`src/rtl/piu_pchinfo_table.sv`:
```
// piu_pchinfo_table: runtime-writable per-patch static info table (type, Z/X boundary).
// The table is built by a walk after reset/reinit and then served through registered read ports.
`ifndef PCHTYPE_BW
`define PCHTYPE_BW 4
`endif
`ifndef BDLOC_BW
`define BDLOC_BW 3
`endif

module piu_pchinfo_table #(
    parameter int NUM_PCHROW = 3,
    parameter int NUM_PCHCOL = 6,
    parameter int NUM_RDPORT = 2,
    parameter int PCHTYPE_BW = `PCHTYPE_BW,
    parameter int BDLOC_BW   = `BDLOC_BW,
    localparam int NUM_PCH    = NUM_PCHROW * NUM_PCHCOL,
    localparam int PCHADDR_BW = $clog2(NUM_PCH),
    localparam int PCHSTAT_BW = PCHTYPE_BW + 2 * BDLOC_BW
) (
    input  logic                             clk,
    input  logic                             rst,
    output logic                             init_done,
    input  logic                             reinit_req,
    input  logic [NUM_RDPORT-1:0]            rd_en,
    input  logic [NUM_RDPORT*PCHADDR_BW-1:0] rd_idx,
    output logic [NUM_RDPORT-1:0]            rd_valid,
    output logic [NUM_RDPORT*PCHSTAT_BW-1:0] rd_data,
    output logic [NUM_RDPORT-1:0]            rd_err,
    input  logic                             wr_en,
    input  logic [PCHADDR_BW-1:0]            wr_idx,
    input  logic [PCHSTAT_BW-1:0]            wr_data,
    output logic                             wr_err
);
    if (NUM_PCHCOL < 4) begin : g_chk
        $error("piu_pchinfo_table: NUM_PCHCOL must be at least 4");
    end

    // Patch-type codes: I=0 ZT=1 ZB=2 MT=3 MB=4 M=5 X=6 AW=7 AE=8 AC=9 AWE=10.
    localparam logic [PCHTYPE_BW-1:0] T_I   = PCHTYPE_BW'(0);
    localparam logic [PCHTYPE_BW-1:0] T_ZT  = PCHTYPE_BW'(1);
    localparam logic [PCHTYPE_BW-1:0] T_ZB  = PCHTYPE_BW'(2);
    localparam logic [PCHTYPE_BW-1:0] T_MT  = PCHTYPE_BW'(3);
    localparam logic [PCHTYPE_BW-1:0] T_MB  = PCHTYPE_BW'(4);
    localparam logic [PCHTYPE_BW-1:0] T_M   = PCHTYPE_BW'(5);
    localparam logic [PCHTYPE_BW-1:0] T_X   = PCHTYPE_BW'(6);
    localparam logic [PCHTYPE_BW-1:0] T_AW  = PCHTYPE_BW'(7);
    localparam logic [PCHTYPE_BW-1:0] T_AE  = PCHTYPE_BW'(8);
    localparam logic [PCHTYPE_BW-1:0] T_AC  = PCHTYPE_BW'(9);
    localparam logic [PCHTYPE_BW-1:0] T_AWE = PCHTYPE_BW'(10);
    // Boundary-location codes: I=0 N=1 S=2 E=3 W=4 WE=5.
    localparam logic [BDLOC_BW-1:0] B_I  = BDLOC_BW'(0);
    localparam logic [BDLOC_BW-1:0] B_N  = BDLOC_BW'(1);
    localparam logic [BDLOC_BW-1:0] B_S  = BDLOC_BW'(2);
    localparam logic [BDLOC_BW-1:0] B_E  = BDLOC_BW'(3);
    localparam logic [BDLOC_BW-1:0] B_W  = BDLOC_BW'(4);
    localparam logic [BDLOC_BW-1:0] B_WE = BDLOC_BW'(5);

    localparam logic [PCHADDR_BW-1:0] LAST = PCHADDR_BW'(NUM_PCH - 1);

    typedef enum logic {INIT, READY} state_t;

    function automatic logic [PCHSTAT_BW-1:0] def_entry(input int i);
        int r;
        int c;
        logic [PCHTYPE_BW-1:0] t;
        logic [BDLOC_BW-1:0] z;
        logic [BDLOC_BW-1:0] x;
        r = i / NUM_PCHCOL;
        c = i % NUM_PCHCOL;
        t = T_I;
        z = B_I;
        x = B_I;
        // First match wins; anything unmatched (incl. rows >= 3) stays I{I,I}.
        if (r == 0 && c == 0) begin
            t = T_ZT;
            x = B_E;
        end else if (r == 1 && c == 0) begin
            t = T_ZB;
            z = B_E;
        end else if (r == 0 && c == 1) begin
            t = T_MT;
            z = B_W;
        end else if (r == 1 && c == 1) begin
            t = T_MB;
            z = B_WE;
        end else if (r == 0 && c != NUM_PCHCOL - 1) begin
            t = T_M;
            z = B_S;
        end else if (r == 2 && c > 1 && c != NUM_PCHCOL - 1) begin
            t = T_M;
            z = B_N;
        end else if (r == 1 && c == NUM_PCHCOL - 1) begin
            t = T_X;
            z = B_W;
        end else if (r == 1 && c == 2 && c == NUM_PCHCOL - 2) begin
            t = T_AWE;
        end else if (r == 1 && c == 2) begin
            t = T_AW;
        end else if (r == 1 && c == NUM_PCHCOL - 2) begin
            t = T_AE;
        end else if (r == 1) begin
            t = T_AC;
        end
        return {t, z, x};
    endfunction

    logic [PCHSTAT_BW-1:0] def_tbl [NUM_PCH];
    for (genvar g = 0; g < NUM_PCH; g++) begin : g_def
        assign def_tbl[g] = def_entry(g);
    end

    state_t                          state_q, state_d;
    logic [PCHADDR_BW-1:0]           cnt_q, cnt_d;
    logic                            init_done_q, init_done_d;
    logic [PCHSTAT_BW-1:0]           mem_q [NUM_PCH];
    logic [NUM_RDPORT-1:0]           rd_valid_q, rd_valid_d;
    logic [NUM_RDPORT-1:0]           rd_err_q, rd_err_d;
    logic [NUM_RDPORT*PCHSTAT_BW-1:0] rd_data_q, rd_data_d;
    logic                            wr_err_q, wr_err_d;
    logic                            wr_ok;
    logic [PCHADDR_BW-1:0]           idx;

    always_comb begin
        state_d     = state_q;
        cnt_d       = cnt_q;
        init_done_d = init_done_q;
        if (state_q == INIT) begin
            cnt_d = (reinit_req || cnt_q == LAST) ? '0 : cnt_q + 1'b1;
            if (!reinit_req && cnt_q == LAST) begin
                state_d     = READY;
                init_done_d = 1'b1;
            end
        end else if (reinit_req) begin
            state_d     = INIT;
            cnt_d       = '0;
            init_done_d = 1'b0;
        end
    end

    // Reinit beats a concurrent write; the write is reported as rejected.
    assign wr_ok    = wr_en && init_done_q && !reinit_req && wr_idx <= LAST;
    assign wr_err_d = wr_en && !wr_ok;

    always_comb begin
        rd_valid_d = '0;
        rd_err_d   = '0;
        rd_data_d  = '0;
        idx        = '0;
        for (int p = 0; p < NUM_RDPORT; p++) begin
            idx           = rd_idx[p*PCHADDR_BW +: PCHADDR_BW];
            rd_valid_d[p] = rd_en[p] && init_done_q;
            rd_err_d[p]   = rd_valid_d[p] && idx > LAST;
            rd_data_d[p*PCHSTAT_BW +: PCHSTAT_BW] = (rd_valid_d[p] && !rd_err_d[p]) ? mem_q[idx] : '0;
        end
    end

    always_ff @(posedge clk or posedge rst) begin
        if (rst) begin
            state_q     <= INIT;
            cnt_q       <= '0;
            init_done_q <= 1'b0;
            rd_valid_q  <= '0;
            rd_err_q    <= '0;
            rd_data_q   <= '0;
            wr_err_q    <= 1'b0;
        end else begin
            state_q     <= state_d;
            cnt_q       <= cnt_d;
            init_done_q <= init_done_d;
            rd_valid_q  <= rd_valid_d;
            rd_err_q    <= rd_err_d;
            rd_data_q   <= rd_data_d;
            wr_err_q    <= wr_err_d;
        end
    end

    // Table storage carries no reset; it is only meaningful once the walk completes.
    always_ff @(posedge clk) begin
        if (state_q == INIT)
            mem_q[cnt_q] <= def_tbl[cnt_q];
        else if (wr_ok)
            mem_q[wr_idx] <= wr_data;
    end

    assign init_done = init_done_q;
    assign rd_valid  = rd_valid_q;
    assign rd_err    = rd_err_q;
    assign rd_data   = rd_data_q;
    assign wr_err    = wr_err_q;
endmodule

```
`config.mk`:
```
export PLATFORM = asap7
export DESIGN_NAME = piu_pchinfo_table
export DESIGN_NICKNAME = d
export VERILOG_FILES = /design/src/rtl/piu_pchinfo_table.sv
export SDC_FILE = /design/constraint.sdc
export NUM_CORES = 1
export LEC_CHECK = 0
export BUFFER_PORTS_ARGS = -buffer_cell BUFx2_ASAP7_75t_R
export CORE_MARGIN = 1.5
export CORE_UTILIZATION = 60
export CORNER = BC
export CTS_BUF_LIST = BUFx16f_ASAP7_75t_R
export DETAILED_ROUTE_END_ITERATION = 10
export PLACE_DENSITY = 0.8
export SLEW_MARGIN = 40
export SYNTH_ARGS = -nofsm -noshare
export SYNTH_HDL_FRONTEND = slang
export SYNTH_SLANG_ARGS = --single-unit
```
`constraint.sdc`:
```
# times in ps, capacitances in fF
create_clock -name clk -period 750 [get_ports clk]
set_input_delay 37.5 -clock clk [delete_from_list [all_inputs] [get_ports clk]]
set_output_delay 37.5 -clock clk [all_outputs]
set_load 1 [all_outputs]
```
; ---- Word level (Yosys, flattened, before mapping)
; Memories as Yosys holds them, arrays and structs flattened.
; Index checks and enable logic that the tools add are counted.
; Widths: inputs -> output; s select.
[totals]
n_memories = 2
word_cells = 56
ff_bits = 32
ram_bits = 180
romBits = 320
out_inout_bits = 26
in_bits = 31
[op_classes]
addsub = 1
eq_ne = 2
bitwise = 1
magnitude_cmp = 4
mux = 20
n_reduce_logical = 19
[mem_list]
columns = memory, words, width, read_ports, rd_ports_with_merged_regs, wr, line_no
row1 = (no name shown), 32, 10, 1, 0, 0, 180  ; mem_q[cnt_q] <= def_tbl[cnt_q];
row2 = mem_q, 18, 10, 2, 0, 1, 115  ; logic [PCHSTAT_BW-1:0] mem_q [NUM_PCH];
[ops]
columns = op, count
row1 = $mux 10, 5
row2 = $mux 5, 4
row3 = $logic_and 1x1->1, 11
row4 = $mux 1, 11
row5 = $gt 5x5->1 const B, 2
row6 = $reduce_or 10->1, 1
row7 = $ge 6x6->1 const B, 1
row8 = $not 5->6, 1
row9 = $add 5x1->5 const B, 1
row10 = $eq 5x5->1 const B, 1
row11 = $le 5x5->1 const B, 1
row12 = $logic_not 1->1, 4
row13 = $ne 2x2->1 const B, 1
row14 = $reduce_and 2->1, 1
row15 = $reduce_bool 2->1, 1
row16 = $logic_or 1x1->1, 1

; ---- Depth between registers and ports, before layout
; Gate-level depths: netlist of the first run.
[depth]
depth_word = 8
ltp_mapped = 10
mapped_depth_nobuf = 6

; ---- Least setup slack after synthesis of the first run
; Ideal clock, no wire load.
[synth_timing]
kind = register -> register
startpoint = register init_done_q (netlist: init_done)
endpoint = memory mem_q[16][2] in the netlist's numbering
setup_time_ps = 15.1
t_arrival_ps = 235.1
setup_slack_ps = 499.8
t_required_ps = 734.9
stages_incl_launch_ff = 10
path_buffers = 3
period_less_slack_ps = 250.2
cell_sequence = DFFASRHQNx1 OR2x2 OR4x2 BUFx6f AO21x1 BUFx6f AO21x2 BUFx6f NOR2x2 OA21x2
[synth_via]
elab_chain_cells = 8
elab_cells_between_ends = 10
classes_between = 6 x mux / 4 x reduce/logical
[synth_lines]
columns = element, line_no
row1 = "start, declared", 114  ; logic init_done_q, init_done_d;
row2 = "start signal, assigned", 169  ; init_done_q <= init_done_d;
row3 = $logic_and 1x1->1 (*) (3 in a row), 141  ; assign wr_ok = wr_en && init_done_q && !reinit_req && wr_idx <= LAST;
row4 = $mux 1 (*), 181  ; else if (wr_ok)
row5 = $mux 1 (*), 179  ; if (state_q == INIT)
row6 = $mux 1 (not written as such) (*), 182  ; mem_q[wr_idx] <= wr_data;
row7 = $reduce_or 10->1 (no source line), -
row8 = "$mux 10 (no source line), or another cell as far along", -
row9 = "end, declared", 115
; Mark *: on every way between the ends. The rest lies on a longest branch, timed or not.

; ---- Worst setup path after layout of the first run
[layout_timing]
startpoint = register state_q
endpoint = memory mem_q[7][7] in the netlist's numbering
[layout_via]
elab_chain_cells = 4
elab_cells_between_ends = 7
classes_between = 6 x mux / 1 x reduce/logical
[layout_lines]
columns = element, line_no
row1 = "start, declared", 112  ; state_t state_q, state_d;
row2 = "start signal, assigned", 167  ; state_q <= state_d;
row3 = $mux 1, 179
row4 = $mux 1 (not written as such), 182
row5 = $reduce_or 10->1 (no source line), -
row6 = "$mux 10 (no source line), or another cell as far along", -
; Parallel ways exist; a longest one is shown, timed or not.

==> results_dict.tcl, run 1 <==
set metrics [dict create \
    critical_path.endpoint "mem_q[7][7]" \
    synth_ff_type "DFFHQNx1" \
    start_kind "flip-flop" \
    cpMaxStageDelayCell "DFFASRHQNx1" \
    core-area_um2 301 \
    maxCapViolations 0 \
    synth.distinct_cells 43 \
    rr_worst_depth 5 \
    crit_arrival_ps 424 \
    fin_setup_tns_ps 0 \
    worstPathMaxFanout 44 \
    synthArstFlopShare 0.151 \
    cts_tree "done" \
    worst_setup_path_end_kind "flip-flop" \
    slew_headroom 0.430 \
    dr_wl_m3_um 2270 \
    hold_path_class "in2reg" \
    grt_pass1_vias 12000 \
    buffer_ports.inserted 56 \
    dieWidth_um 20.5 \
    grt_pass1_wl_um 6720 \
    post-place-ws_ps 382 \
    fin_skew_ps 5.46 \
    gr-total-overflow 0 \
    ys_ff_latch 212 \
    p_per_area_mw_per_mm2 6860 \
    wl_per_cell_um 2.82 \
    r2r_start "state_q" \
    ys_warn_count 1 \
    crit_type "reg2reg" \
    clock_sink_count 212 \
    drtAntennaViolNets 0 \
    dr.pass1.iters 4 \
    max_freq_mhz 2640 \
    r2r_end "mem_q[7][7]" \
    wirelength_um 4540 \
    drt_first_iter_violations 396 \
    startpoint "state_q" \
    syn_area_um2 184 \
    grt_usage 0.128 \
    die-height_um 20.5 \
    synth_comb_area_leader "compound AO/OA/AOI/OAI gates" \
    timing.final.crit_share 0.506 \
    setup_viol 0 \
    clockRootBuffer "BUFx16f" \
    yosys.area_share.adder 0 \
    synth_xor_area_frac 0.00524 \
    clkLatencyLatePin_ps 53 \
    htree_num_levels 1 \
    p_leak_nw 119 \
    cts_buffers 13 \
    hpwl_um 3120 \
    drv_slew 0 \
    start_util 0.610 \
    vdd_ir_drop_max_mv 2.56 \
    cts_setup_buffers 0 \
    critPathRequiredTime_ps 794 \
    synthToLayoutAreaGrowth_pct 3.53 \
    placementRows 64 \
    clock_path_buffers 3 \
    rsz0062_at_grt "false" \
    tightest_slew_ps 182 \
    period_minus_slack_ps 379 \
    place_congestion 0.610 \
    wl_m2_um 1600 \
    fin_nets 1505 \
    drive_gt1_frac 0.326 \
    crit_path_frequent_cell "OA21x2" \
    cp_cell_sequence "OR4x2 -> AND2x2 -> OA21x2 -> NAND2x2 -> OA21x2" \
    worst-r2r-setup-slack_ps 371 \
    hold_viol 0 \
    die_area_um2 420 \
    pin_count 57 \
    vias_per_cell 8.67 \
    finalWorstSetupSlack_ps 371 \
    syn_inst 1486 \
    num_antenna_cells 0 \
    route.detailed.drc 0 \
    syn_avg_cell_area_um2 0.124 \
    cpPeakStageDelay_ps 78 \
    ys_seq_area_frac 0.352 \
    vias 13900 \
    synth_compound_area_frac 0.344 \
    wl_m4_um 545 \
    synthSimpleGateAreaFrac 0.205 \
    status "completed" \
    nFillCells 1587 \
    grt_max_degree 70 \
    path_clk_slew_ps 16 \
]
registers in the layout (all words and copies together), names as in the netlist:
name / count
state_q: 1
init_done: 1
rd_valid: 2
mem_q: 180
cnt_q: 5
wr_err: 1
rd_err: 2
rd_data: 20
Yosys cell counts, types with 8 or more instances:
cell type | count | area share
NAND2x1 | 186 | 0.089
DFFHQNx1 | 180 | 0.29
OA211x2 | 165 | 0.10
INVx1 | 158 | 0.038
AOI21x1 | 124 | 0.079
OA21x2 | 124 | 0.069
BUFx2 | 97 | 0.038
AO21x1 | 87 | 0.041
AND3x1 | 51 | 0.024
AND2x2 | 46 | 0.022
OR3x1 | 39 | 0.019
NOR2x1 | 37 | 0.018
DFFASRHQNx1 | 32 | 0.066
OAI21x1 | 25 | 0.016
BUFx3 | 21 | 0.010
OA33x2 | 15 | 0.012
OR4x1 | 15 | 0.0083
OR2x2 | 12 | 0.0057
AOI211x1 | 10 | 0.0095
BUFx6f | 8 | 0.0063
NOR2x2 | 8 | 0.0063
report_power, final:
group / internal [mW] / total (mW) / switching [mW]
logic: 0.189 / 0.368 / 0.179
registers: 0.546 / 0.619 / 0.0732
clock network: 0.162 / 0.317 / 0.155
total: 0.897 / 1.30 / 0.407
cells in the final DEF (no fill, tap or decap), types with 19 or more instances in the layout:
master / instances
NAND2x1: 186
DFFHQNx1: 180
OA211x2: 165
INVx1: 160
OA21x2: 124
AOI21x1: 124
AO21x1: 87
BUFx2: 57
AND3x1: 51
AND2x2: 46
OR3x1: 38
NOR2x1: 37
DFFASRHQNx1: 32
TIEHIx1: 32
OAI21x1: 25
BUFx16f: 19
worst max-delay path, delay by kind of cell, from the launching register on:
| kind | cells | cell delay, ps |
|---|---|---|
| AO/OA/AOI/OAI | 2 | 90 |
| flip-flops | 1 | 78 |
| AND/OR/NAND/NOR | 3 | 173 |
timing repair:
action | CTS | global route
hold buffers | 3 | 0
endpoints found under the hold margin | 4 | 0
gates resized for setup | 0 | 0
logic make-up (layout without fill, tap and decap cells):
logic type | after synthesis | after routing
AOI/OAI and AO/OA | 567 | 567
buffers and inverters | 287 | 250
other | 1 | 32
DFF | 212 | 212
xor gates and xnor gates | 6 | 6
and+or+nand+nor | 413 | 413
layer usage:
metal / vias to the layer above / part of all wire / track usage
M3: 1109 / 0.50 / 0.267
M6: 0 / 0 / 0
M1: 5071 / - / -
M5: 0 / 0.028 / 0.0234
M4: 100 / 0.12 / 0.0240
M2: 7656 / 0.35 / 0.306
M7: - / 0 / 0
through the flow:
step | std cells | hold WS, ps | cell area [um2] | util | power [mW]
2_1_floorplan | 1517 | 34.0 | 185 | - | 0.949
3_3_place_gp | 1575 | 34.9 | 183 | 0.607 | 0.987
3_5_place_dp | 1581 | 35.0 | 184 | 0.612 | 0.994
4_1_cts | 1605 | 0.718 | 189 | 0.628 | 1.30
5_1_grt | 1608 | 1.10 | 190 | 0.631 | 1.33
6_report | 1608 | 2.94 | 190 | 0.631 | 1.30
layout make-up:
class                      count  area (um2)  share of cell area
tap                          128        3.73              0.0196
sequential                   212        64.6               0.340
tie                           32        1.40             0.00736
multi-input combinational    986         102               0.535
clock buffer                  13        4.17              0.0219
clock inverter                 8       0.437             0.00230
inverter                     159        7.00              0.0368
timing repair buffer          70        7.04              0.0370
how the worst min path moves through the flow:
stage	slack, ps	cells past startpoint	endpoint	start
2_1_floorplan	34	1	mem_q[4][3]	mem_q[4][3]
3_3_place_gp	35	1	mem_q[4][3]	mem_q[4][3]
3_5_place_dp	35	1	mem_q[4][3]	mem_q[4][3]
4_1_cts	0.7	2	wr_err	wr_en
5_1_grt	1	2	wr_err	wr_en
6_report	3	2	wr_err	wr_en
(Power assumes the default switching activity.)
==> run 2, diff against run 1 <==
==> constraint.sdc (replaced) <==
# times in ps, capacitances in fF
create_clock -name clk -period 356 [get_ports clk]
set_input_delay 17.8 -clock clk [delete_from_list [all_inputs] [get_ports clk]]
set_output_delay 17.8 -clock clk [all_outputs]
set_load 1 [all_outputs]
==> results_dict.tcl, run 2 (same netlist as run 1, synthesis figures left out) <==
set metrics [dict create \
    status "completed" \
    setup_viol 0 \
    vdd_ir_drop_max_mv 4.78 \
    maxCapViolations 0 \
    dpl_cell_area_um2 186 \
    fin_area_um2 192 \
    grtUsagem2 0.292 \
    die_area_um2 420 \
    grt_pass1_wl_um 6620 \
    start_util 0.610 \
    worst-r2r-setup-slack_ps 47 \
    r2r_start "init_done" \
    core-area_um2 301 \
    tightest_slew_ps 184 \
    rsz0062_at_grt "false" \
    worstPathMaxFanout 44 \
    wl_m2_um 1510 \
    grt_use_m4 0.0360 \
    cts_buffers 13 \
    rr_worst_depth 7 \
    power.total_mw 2.78 \
    largest_reg_flops 180 \
    hold_path_class "in2async" \
    wl_per_cell_um 2.70 \
    vias 13800 \
    path_clk_slew_ps 14 \
    r2r_end "mem_q[2][6]" \
    num_antenna_cells 0 \
    drt_first_iter_violations 457 \
    placementRows 64 \
    gr-total-overflow 0 \
    p_leak_nw 121 \
    p_per_area_mw_per_mm2 14500 \
    max_freq_mhz 3230 \
    route.detailed.drc 0 \
    fin_setup_tns_ps 0 \
    critPathRequiredTime_ps 395 \
    startpoint "init_done" \
    nFillCells 1611 \
    clkLatencyLatePin_ps 54 \
    clock_path_buffers 3 \
    crit_type "reg2reg" \
    fin_nets 1535 \
    htree_num_levels 1 \
    final_cell_mix "186 x NAND2x1, 180 x DFFHQNx1, 165 x OA211x2" \
    multi_input_area_um2 102 \
    vias_per_cell 8.42 \
    netSwitchingFraction 0.310 \
    slew_headroom 0.426 \
    dr.pass1.iters 4 \
    dr_wl_m3_um 2170 \
    hpwl_um 3090 \
    buffer_ports.inserted 56 \
    top_usage_layer "M2" \
    drive_gt1_frac 0.337 \
    hold_viol 0 \
    critical_path.endpoint "mem_q[2][6]" \
    cts_setup_buffers 0 \
    pin_count 57 \
    dieWidth_um 20.5 \
    cts_tree "done" \
    clock_sink_count 212 \
    p_seq_frac 0.467 \
    drv_slew 0 \
    die-height_um 20.5 \
    drtAntennaViolNets 0 \
    p_int_mw 1.92 \
    worst_setup_path_end_kind "flip-flop" \
    wl_m4_um 652 \
    fin_skew_ps 6.20 \
    cpPeakStageDelay_ps 54 \
    synthToLayoutAreaGrowth_pct 4.39 \
    wirelength_um 4420 \
    regArea_um2 64.6 \
    place_congestion 0.605 \
    netSwitchingPower_mw 0.861 \
    timing.final.crit_share 0.869 \
    power_frac_comb 0.283 \
    clockRootBuffer "BUFx16f" \
    grt_pass1_vias 12000 \
    m3_usage 0.261 \
    grt_usage 0.125 \
    final_common_cell "NAND2x1" \
    cp_cell_sequence "OR2x2 -> OR4x2 -> NOR2x1 -> OR3x1 -> BUFx3 -> NOR2x2 -> OAI21x1" \
    power_frac_clock 0.250 \
    period_minus_slack_ps 309 \
    crit_arrival_ps 348 \
    grt_max_degree 75 \
    cpMaxStageDelayCell "DFFASRHQNx1" \
    start_kind "flip-flop" \
    regMostFlops "mem_q" \
]
run 2: power by group through the flow:
| stage | clock network [mW] | registers, mW | logic [mW] |
|---|---|---|---|
| floorplan | 0 | 1.30 | 0.695 |
| global placement | 0 | 1.32 | 0.761 |
| detailed placement | 0 | 1.33 | 0.772 |
| CTS | 0.692 | 1.30 | 0.777 |
| global route | 0.714 | 1.31 | 0.815 |
| finish | 0.696 | 1.30 | 0.786 |
run 2: worst min path at each step:
| stage | depth (start not counted) | startpoint | to |
|---|---|---|---|
| after floorplan | 1 | wr_en | wr_err |
| after global placement | 2 | reinit_req | state_q |
| after detailed placement | 2 | rst | rd_data[5] |
| after CTS | 4 | rst | rd_data[5] |
| after global routing | 3 | wr_data[7] | mem_q[14][7] |
| final | 4 | rst | rd_data[4] |
run 2: metrics by stage:
stage          utilization  setup slack, ps  hold slack, ps  cells
6_report             0.636             46.6            2.70   1638
5_1_grt              0.636             41.5           0.783   1638
4_1_cts              0.635             56.1           0.243   1637
3_5_place_dp         0.616             54.8            33.0   1603
3_3_place_gp         0.615             58.5            34.0   1601
2_1_floorplan            -              106            20.1   1517
run 2: worst max-delay path: cells and delay by family, from the launching register on:
| kind | cells | cell delay (ps) |
|---|---|---|
| and+or+nand+nor | 5 | 163 |
| DFF | 1 | 54 |
| buffers and inverters | 1 | 38 |
| AOI/OAI and AO/OA | 1 | 16 |
run 2: area by class of cell:
class	instances	area share
multi-input cells	986	0.531
flip-flops and latches	212	0.337
repair buffers	100	0.0439
inverters	159	0.0363
clock buffers	14	0.0234
well taps	128	0.0195
tie cells	32	0.00730
clock inverters	7	0.00198
run 2: per-layer routing:
metal / up-vias / share of wire
M2: 7462 / 0.34
M4: 80 / 0.15
M1: 5131 / -
M6: 0 / 0
M3: 1112 / 0.49
M5: 2 / 0.020
M7: - / 0
run 2: repair_timing:
action	in CTS	in global routing
setup endpoints to repair	0	0
hold buffers	13	0
hold endpoints to repair	19	0
resized for setup	0	0
==> run 3, diff against run 2 <==
==> constraint.sdc (replaced) <==
# times in ps, capacitances in fF
create_clock -name clk -period 390 [get_ports clk]
set_input_delay 19.5 -clock clk [delete_from_list [all_inputs] [get_ports clk]]
set_output_delay 19.5 -clock clk [all_outputs]
set_load 1 [all_outputs]
==> results_dict.tcl, run 3 (same netlist as run 1, synthesis figures left out) <==
set metrics [dict create \
    clock_sink_count 212 \
    final_cell_mix "186 x NAND2x1, 180 x DFFHQNx1, 165 x OA211x2" \
    route.detailed.drc 0 \
    buffer_ports.inserted 56 \
    wl_m4_um 573 \
    start_kind "flip-flop" \
    grt_max_degree 75 \
    clockRootBuffer "BUFx16f" \
    p_seq_frac 0.473 \
    clkLatencyLatePin_ps 53 \
    cts_tree "done" \
    dr.pass1.iters 4 \
    largest_reg_flops 180 \
    die-height_um 20.5 \
    path_clk_slew_ps 17 \
    dieWidth_um 20.5 \
    power.total_mw 2.50 \
    period_minus_slack_ps 321 \
    dpl_cell_area_um2 185 \
    hold_viol 0 \
    finalWorstSetupSlack_ps 68.6 \
    num_antenna_cells 0 \
    crit_arrival_ps 360 \
    cts_buffers 13 \
    gr-total-overflow 0 \
    status "completed" \
    multi_input_area_um2 102 \
    pin_count 57 \
    hold_path_class "in2reg" \
    p_int_mw 1.73 \
    crit_type "reg2reg" \
    start_util 0.610 \
    htree_num_levels 1 \
    regMostFlops "mem_q" \
    wirelength_um 4390 \
    slew_headroom 0.459 \
    fin_area_um2 190 \
    final_common_cell "NAND2x1" \
    timing.final.crit_share 0.824 \
    wl_m2_um 1550 \
    drtAntennaViolNets 0 \
    tightest_slew_ps 173 \
    worstPathMaxFanout 44 \
    rsz0062_at_grt "false" \
    power_frac_clock 0.242 \
    fin_skew_ps 5.04 \
    drive_gt1_frac 0.332 \
    post-place-ws_ps 73.8 \
    netSwitchingPower_mw 0.776 \
    regArea_um2 64.6 \
    drv_slew 0 \
    fin_nets 1525 \
    place_congestion 0.594 \
    grt_pass1_wl_um 6540 \
    maxCapViolations 0 \
    netSwitchingFraction 0.310 \
    p_leak_nw 119 \
    utilization 0.632 \
    clock_path_buffers 3 \
    p_per_area_mw_per_mm2 13100 \
    drt_first_iter_violations 423 \
    synthToLayoutAreaGrowth_pct 3.67 \
    cts_resized 0 \
    grt_usage 0.123 \
    cpMaxStageDelayCell "OR4x2" \
    nFillCells 1611 \
    hpwl_um 3040 \
    vias 13800 \
    cpPeakStageDelay_ps 60 \
    die_area_um2 420 \
    placementRows 64 \
    wl_per_cell_um 2.70 \
    vdd_ir_drop_max_mv 4.14 \
    grt_pass1_vias 11700 \
    setup_viol 0 \
    critPathRequiredTime_ps 428 \
    dr_wl_m3_um 2180 \
    power_frac_comb 0.284 \
    fin_setup_tns_ps 0 \
    cp_cell_sequence "OR2x2 -> OR4x2 -> NOR2x1 -> OR3x1 -> BUFx3 -> NOR2x2 -> AOI21x1" \
    core-area_um2 301 \
    max_freq_mhz 3110 \
    worst_setup_path_end_kind "flip-flop" \
    vias_per_cell 8.49 \
]
==> run 3: changes by cell type in the layout (fill, tap and decap cells not counted) <==
cell and delta:
INVx2 -2, BUFx6f +1, INVx4 +1, BUFx2 -1, BUFx16f -2, BUFx3 -9
INVx3 +1
==> run 3: final timing paths <==
path	from	to	slack [ps]	cells after the start
worst max-delay path	init_done	mem_q[6][9]	69	7
worst min-delay path	wr_data[7]	mem_q[2][7]	4	3
worst max register to register	init_done	mem_q[6][9]	69	7
worst min register to register	mem_q[12][6]	mem_q[12][6]	35	1
max in group asynchronous	rst	rd_data[14]	336	5
min in group asynchronous	rst	rd_data[0]	5	4
==> run 3: power by group through the flow <==
stage,Combinational [mW],Sequential [mW],Clock (mW)
2_1_floorplan,0.634,1.19,0
3_3_place_gp,0.690,1.21,0
3_5_place_dp,0.700,1.21,0
4_1_cts,0.704,1.19,0.607
5_1_grt,0.738,1.19,0.627
6_report,0.712,1.19,0.607
==> run 3: critical path, delay by kind of cell, from the launching register on <==
family,cells,cell delay [ps]
and+or+nand+nor,5,180
buffers and inverters,1,43
AOI/OAI and AO/OA,1,16
DFF,1,53
==> run 3: layer usage <==
layer / vias to the layer above / GRT usage
M1: 5110 / -
M2: 7562 / 0.301
M3: 1075 / 0.258
M4: 67 / 0.0216
M5: 2 / 0.0165
M6: 0 / 0
M7: - / 0
==> run 3: through the flow <==
stage	std cells	hold slack (ps)
2_1_floorplan	1517	21.8
3_3_place_gp	1591	35.0
3_5_place_dp	1593	35.0
4_1_cts	1625	0.799
5_1_grt	1627	2.35
6_report	1627	4.41
==> run 3: what timing repair did <==
action / 4_1_cts / 5_1_grt
endpoints found under the hold margin: 18 / 0
hold buffers: 12 / 0
setup buffers: 0 / 0
==> run 3: final cells by class <==
class	count	share of cell area
sequential	212	0.339
multi-input combinational	986	0.534
clock inverter	7	0.00222
clock buffer	13	0.0219
timing repair buffer	90	0.0387
inverter	159	0.0366
tap	128	0.0196
tie	32	0.00735
